`src/rtl/multicycle_processor.sv`:
```
// Multicycle MIPS-subset core: FETCH/DECODE/EXEC/MEM/WB sequencer with a
// 32x32 register file, registered ALU flags and a memory-ack timeout halt.
module multicycle_processor #(
  parameter int ADDR_W      = 8,
  parameter int RESET_PC    = 0,
  parameter int ACK_TIMEOUT = 16
) (
  input  logic              clk,
  input  logic              clr,
  output logic              mem_req,
  output logic              mem_we,
  output logic [ADDR_W-1:0] mem_addr,
  output logic [31:0]       mem_wdata,
  input  logic [31:0]       mem_rdata,
  input  logic              mem_ack,
  output logic [ADDR_W-1:0] pc,
  output logic [2:0]        state,
  output logic              F_zero,
  output logic              F_overflow,
  output logic              halted,
  output logic [1:0]        err
);
  // state  | meaning
  // FETCH  | read IR at pc, pc += 4 on ack
  // DECODE | read A/B, sign-extend imm, reject illegal encodings
  // EXEC   | ALU op and flags, branch/jump resolve
  // MEM    | lw/sw data access at A+imm
  // WB     | register file write
  // HALT   | frozen until clr
  typedef enum logic [2:0] {
    S_FETCH = 3'd0, S_DECODE = 3'd1, S_EXEC = 3'd2,
    S_MEM = 3'd3, S_WB = 3'd4, S_HALT = 3'd7
  } state_t;

  localparam logic [5:0] OP_R = 6'h00, OP_LW = 6'h23, OP_SW = 6'h2B;
  localparam logic [5:0] OP_BEQ = 6'h04, OP_ADDI = 6'h08, OP_J = 6'h02;
  localparam logic [5:0] FN_ADD = 6'h20, FN_SUB = 6'h22, FN_AND = 6'h24;
  localparam logic [5:0] FN_OR = 6'h25, FN_SLT = 6'h2A;
  localparam int WCW = $clog2(ACK_TIMEOUT + 1);
  localparam logic [WCW-1:0] WAIT_LAST = WCW'(ACK_TIMEOUT - 1);

  state_t state_q, state_d;
  logic [31:0] regs [32];
  logic [31:0] ir, a_q, b_q, imm_q, alu_q, mdr_q;
  logic [ADDR_W-1:0] pc_q;
  logic [WCW-1:0] wait_q;
  logic [1:0] err_q;
  logic zero_q, ovf_q;

  logic [5:0] op, fn;
  logic [4:0] rs, rt, rd, wb_dst;
  logic legal, ack_timeout, alu_ovf;
  logic [31:0] sum_ab, diff_ab, sum_ai, alu_res, br_full, jmp_full;
  logic unused_bits;

  assign op       = ir[31:26];
  assign rs       = ir[25:21];
  assign rt       = ir[20:16];
  assign rd       = ir[15:11];
  assign fn       = ir[5:0];
  assign wb_dst   = (op == OP_R) ? rd : rt;
  assign jmp_full = {4'd0, ir[25:0], 2'b00};
  assign br_full  = 32'(pc_q) + {imm_q[29:0], 2'b00};
  assign unused_bits = ^{ir[10:6], br_full, jmp_full};

  assign pc         = pc_q;
  assign state      = state_q;
  assign F_zero     = zero_q;
  assign F_overflow = ovf_q;
  assign err        = err_q;
  assign halted     = (state_q == S_HALT);

  always_comb begin
    legal = 1'b0;
    case (op)
      OP_R:                             legal = fn inside {FN_ADD, FN_SUB, FN_AND, FN_OR, FN_SLT};
      OP_LW, OP_SW, OP_BEQ, OP_ADDI, OP_J: legal = 1'b1;
      default:                          legal = 1'b0;
    endcase
  end

  always_comb begin
    sum_ab  = a_q + b_q;
    diff_ab = a_q - b_q;
    sum_ai  = a_q + imm_q;
    alu_res = sum_ai;
    alu_ovf = 1'b0;
    case (op)
      OP_R: begin
        case (fn)
          FN_ADD: begin
            alu_res = sum_ab;
            alu_ovf = (a_q[31] == b_q[31]) && (sum_ab[31] != a_q[31]);
          end
          FN_SUB: begin
            alu_res = diff_ab;
            alu_ovf = (a_q[31] != b_q[31]) && (diff_ab[31] != a_q[31]);
          end
          FN_AND:  alu_res = a_q & b_q;
          FN_OR:   alu_res = a_q | b_q;
          FN_SLT:  alu_res = {31'd0, $signed(a_q) < $signed(b_q)};
          default: alu_res = '0;
        endcase
      end
      OP_ADDI: alu_ovf = (a_q[31] == imm_q[31]) && (sum_ai[31] != a_q[31]);
      OP_BEQ:  alu_res = diff_ab;
      OP_J:    alu_res = jmp_full;
      default: ;
    endcase
  end

  always_comb begin
    state_d     = state_q;
    mem_req     = 1'b0;
    mem_we      = 1'b0;
    mem_addr    = pc_q;
    mem_wdata   = '0;
    ack_timeout = 1'b0;
    case (state_q)
      S_FETCH: begin
        mem_req = 1'b1;
        if (mem_ack) state_d = S_DECODE;
        else if (wait_q == WAIT_LAST) begin
          state_d     = S_HALT;
          ack_timeout = 1'b1;
        end
      end
      S_DECODE: state_d = legal ? S_EXEC : S_HALT;
      S_EXEC: begin
        case (op)
          OP_BEQ, OP_J: state_d = S_FETCH;
          OP_LW, OP_SW: state_d = S_MEM;
          default:      state_d = S_WB;
        endcase
      end
      S_MEM: begin
        mem_req  = 1'b1;
        mem_we   = (op == OP_SW);
        mem_addr = alu_q[ADDR_W-1:0];
        if (op == OP_SW) mem_wdata = b_q;
        if (mem_ack) state_d = (op == OP_SW) ? S_FETCH : S_WB;
        else if (wait_q == WAIT_LAST) begin
          state_d     = S_HALT;
          ack_timeout = 1'b1;
        end
      end
      S_WB:    state_d = S_FETCH;
      S_HALT:  state_d = S_HALT;
      default: state_d = S_HALT;
    endcase
  end

  always_ff @(posedge clk) begin
    if (clr) state_q <= S_FETCH;
    else     state_q <= state_d;
  end

  always_ff @(posedge clk) begin
    if (clr) begin
      pc_q   <= ADDR_W'(RESET_PC);
      ir     <= '0;
      a_q    <= '0;
      b_q    <= '0;
      imm_q  <= '0;
      alu_q  <= '0;
      mdr_q  <= '0;
      zero_q <= 1'b0;
      ovf_q  <= 1'b0;
      err_q  <= 2'b00;
      wait_q <= '0;
      for (int i = 0; i < 32; i++) regs[i] <= '0;
    end else begin
      // Counts only consecutive unacked cycles of an active request.
      if ((state_q == S_FETCH || state_q == S_MEM) && !mem_ack)
        wait_q <= ack_timeout ? '0 : wait_q + 1'b1;
      else
        wait_q <= '0;
      if (ack_timeout) err_q <= 2'b10;
      case (state_q)
        S_FETCH: if (mem_ack) begin
          ir   <= mem_rdata;
          pc_q <= pc_q + ADDR_W'(4);
        end
        S_DECODE: begin
          a_q   <= regs[rs];
          b_q   <= regs[rt];
          imm_q <= {{16{ir[15]}}, ir[15:0]};
          if (!legal) err_q <= 2'b01;
        end
        S_EXEC: begin
          alu_q  <= alu_res;
          zero_q <= (alu_res == 32'd0);
          ovf_q  <= alu_ovf;
          if (op == OP_BEQ && a_q == b_q) pc_q <= br_full[ADDR_W-1:0];
          if (op == OP_J)                 pc_q <= jmp_full[ADDR_W-1:0];
        end
        S_MEM: if (mem_ack && op == OP_LW) mdr_q <= mem_rdata;
        S_WB: if (wb_dst != 5'd0) regs[wb_dst] <= (op == OP_LW) ? mdr_q : alu_q;
        default: ;
      endcase
    end
  end
endmodule

```
`config.mk`:
```
export PLATFORM = asap7
export DESIGN_NAME = multicycle_processor
export DESIGN_NICKNAME = d
export VERILOG_FILES = /design/src/rtl/multicycle_processor.sv
export SDC_FILE = /design/constraint.sdc
export NUM_CORES = 2
export LEC_CHECK = 0
export ABC_AREA = 1
export BUFFER_PORTS_ARGS = -buffer_cell BUFx4_ASAP7_75t_R
export CAP_MARGIN = 20
export CORE_ASPECT_RATIO = 1.25
export CORE_MARGIN = 1.2
export CORE_UTILIZATION = 30
export CORNER = BC
export DETAILED_ROUTE_END_ITERATION = 6
export SLEW_MARGIN = 25
export SYNTH_ARGS = -nofsm -noshare
export SYNTH_HDL_FRONTEND = slang
export SYNTH_SLANG_ARGS = --single-unit
```
`constraint.sdc`:
```
# times in ps, capacitances in fF
create_clock -name clk -period 370 [get_ports clk]
set_input_delay 74 -clock clk [delete_from_list [all_inputs] [get_ports clk]]
set_output_delay 74 -clock clk [all_outputs]
set_load 1 [all_outputs]
```
==> run summary <==
Top_reg_cell synth: DFFHQNx1
Hold crit path type: in -> reg
DRT Pass-1 Iters: 7
CTS clk-pin slew, worst paths: 16 ps
WP depth: 24
Period Utilization, post-route: 1.153
FF+latch count, synth: 1,186
CP Capture Type: flop
Unrepaired setup endpoints after global routing: yes
Max clock buf depth: 3
Top-area cell type share of the netlist area: 0.3173
Crit Path Category: reg -> reg
Failing checks: negative setup slack
Slew margin rel.: 0.1701
Core Box Area: 0.003620 mm²
Fraction of the mapped netlist area in adder cells: 0.002341
Final nets: 9,284
Slew @ Worst Pin: 265.6 ps
Worst endpoint data arrival time: 502 ps
Largest net degree at the start of global routing: 100
Largest family of logic cells by synthesized area: compound AO/OA/AOI/OAI gates
WHS Endpoint: mdr_q[30]
Simple-gate share of the synthesized area: 0.1220
FF+latch area: 346.1 µm²
Largest area contributor in the netlist: DFFHQNx1
Xor and xnor fraction of the mapped netlist area: 0.01463
Worst VDD drop: 11,430 µV
DR iter-0 viols: 2,210
M4 Usage GRT: 0.03075
Max Cap Violations: 0
# rows: 249
Top post-synthesis cells by area: DFFHQNx1, AO32x1, OA21x2
CTS root buffer: BUFx16f
# setup viols final: 2
Placed Area: 0.001105 mm²
Die area: 0.003930 mm²
Worst r2r src: b_q[12]
Final setup margin: -56.78 ps
Final wirelength: 38,350 µm
Vias/cell: 9.350
R2R Setup Slk: -57 ps
Post-route cell area: 0.001146 mm²
Synth cell count leaders: INVx1, AO21x1, OA21x2
Startpoint types: flop
Hold Path Depth: 2
Compound-Gate Fraction of Synth Area: 0.4202
Multi-input logic area: 611.0 µm²
Die Wd: 56.32 µm
Number of top-level pins: 93
Crit-path max FO: 4
Drt wl/cell: 3.821 µm
Chip Height: 69.79 µm
Max-slew violation count: 0
Gpl congestion: 0.6311
Buffers plus inverters on the worst setup path: 3
Clock Sinks: 1,186
Clock latency at the later pin of the worst-skew pair: 89 ps
Post-route ant nets: 0
Pwr/cell area: 22,780 mW/mm²
Post-synthesis cell count: 9,427
Fin crit period: 426.8 ps
Outcome: finished, violations left
Layout area overhead: 5.115%
Clk_skew: 14.47 ps
TritonCTS clock tree: built
DRC violations left: 0
First-pass GRT wire length: 52,870 µm
Routing usage on M2: 0.2313
Most common cell in the netlist: INVx1
M3 GRT Util: 0.2445
Worst path cell trace: XOR2x2 > OAI21x1 > AOI21x1 > INVx1 > AOI21x1 > OAI21x1 > AOI21x1 > INVx1 > AO21x2 > INVx2 > FAx1 > NOR2x1 > AND4x1 > NOR3x1 > OAI21x1 > NOR3x1 > NAND3x1 > NOR2x1 > NAND2x1 > NOR3x1 > NAND3x1 > NOR3x1 > NAND2x1 > AOI21x1
P_leak: 785.8 nW
Gr busiest metal: M3
Via count: 93,830
GRT Util Overall: 0.1111
Hold WS: 18.93 ps
H-tree Lvls: 2
Max Fclk: 2.343 GHz
Final Hold Vio Count: 0
Reg2reg path depth: 24
Worst reg2reg endpoint: F_zero
# fillers: 16,230
Total grt overflow: 0
Netlist Area Pre-Place: 0.001090 mm²
CP delay by family, top: simple AND/OR/NAND/NOR gates
PortBufs: 90
Required @ worst endpoint: 445 ps
Ant diodes: 0
Vias in the first global route: 79,550
Avg Cell Area, Syn: 0.1156 µm²
Fraction of layout cells with a size suffix above 1: 0.2699
Fraction of registers with async set/reset: 0
Post-DP HPWL: 25,690 µm
CP max stage delay: 50 ps
CP max stage cell: DFFHQNx1
Min-delay src: mem_rdata[30]
Initial core utilization: 0.3012
Synth unique cells: 48
Ys Warns: 1
TritonCTS Buffers: 57
Sequential share of the synthesized area: 0.3173
==> layout by cell type (no fill, tap or decap), drive strengths merged, types with 112 or more instances in the layout <==
cell / instances
INV: 1355
AO21: 1202
OA21: 1199
DFFHQN: 1186
AO32: 1112
BUF: 829
NOR2: 667
NAND2: 459
OAI21: 386
AOI21: 309
AND2: 128
AND3: 112
==> stage by stage <==
step	util	setup slack [ps]	TNS [ps]	power, W	std cells
finish	0.3166	-56.78	-56.82	0.02610	10040
global placement	0.3053	-66.67	-66.67	0.02134	9859
CTS	0.3163	-71.27	-71.27	0.02580	10030
global route	0.3166	-68.19	-69.87	0.02657	10040
floorplan	-	-15.44	-15.44	0.01828	9428
detailed placement	0.3054	-67.56	-67.56	0.02138	9860
==> sequential cells by signal, summed over array words and instances, names as in the netlist <==
name / cells
alu_q: 32
b_q: 32
wait_q: 5
regs: 992
state: 3
pc: 6
F_zero: 1
err: 2
mdr_q: 32
a_q: 32
imm_q: 16
F_overflow: 1
ir: 32
==> power breakdown <==
group	total (W)	internal (W)	switching [W]
combinational	0.0160	0.00629	0.00975
sequential	0.00562	0.00531	0.000311
clock	0.00445	0.00259	0.00186
total	0.0261	0.0142	0.0119
==> timing repair <==
action                                  CTS  global route
gates cloned                              0             0
resized for setup                        18             7
hold endpoints to repair                 55             0
endpoints found under the setup margin   34            14
pin swaps                                23            22
hold buffers                             48             0
setup buffers                            17             6
==> cell families after synthesis <==
family | Yosys count
compound gates | 4359
xor+xnor | 99
flops | 1186
simple gates | 1438
other cells | 1
buf+inv | 2329
fa+ha+maj | 15
==> cell type report <==
cell class              count  area share
clock buffers              87     0.02748
well taps                 749     0.01906
repair buffers            742     0.06360
multi-input cells        5911      0.5332
flip-flops and latches   1186      0.3021
tie cells                   2  0.00007635
clock inverters            18    0.002418
inverters                1341     0.05208
==> per-layer routing <==
layer  wire, µm  up-vias
M7           52        -
M6           35       17
M5         1525       35
M4         5302      879
M3        19700     8496
M2        11730    51840
M1            -    32560
==> worst max path at each step <==
stage               endpoint  slack [ps]    start
floorplan             F_zero         -15  a_q[18]
global placement      F_zero         -67   b_q[1]
detailed placement    F_zero         -68   b_q[1]
CTS                   F_zero         -71   a_q[6]
global route          F_zero         -68  b_q[12]
finish                F_zero         -57  b_q[12]
Note: power is estimated with default switching activity, not from simulation.
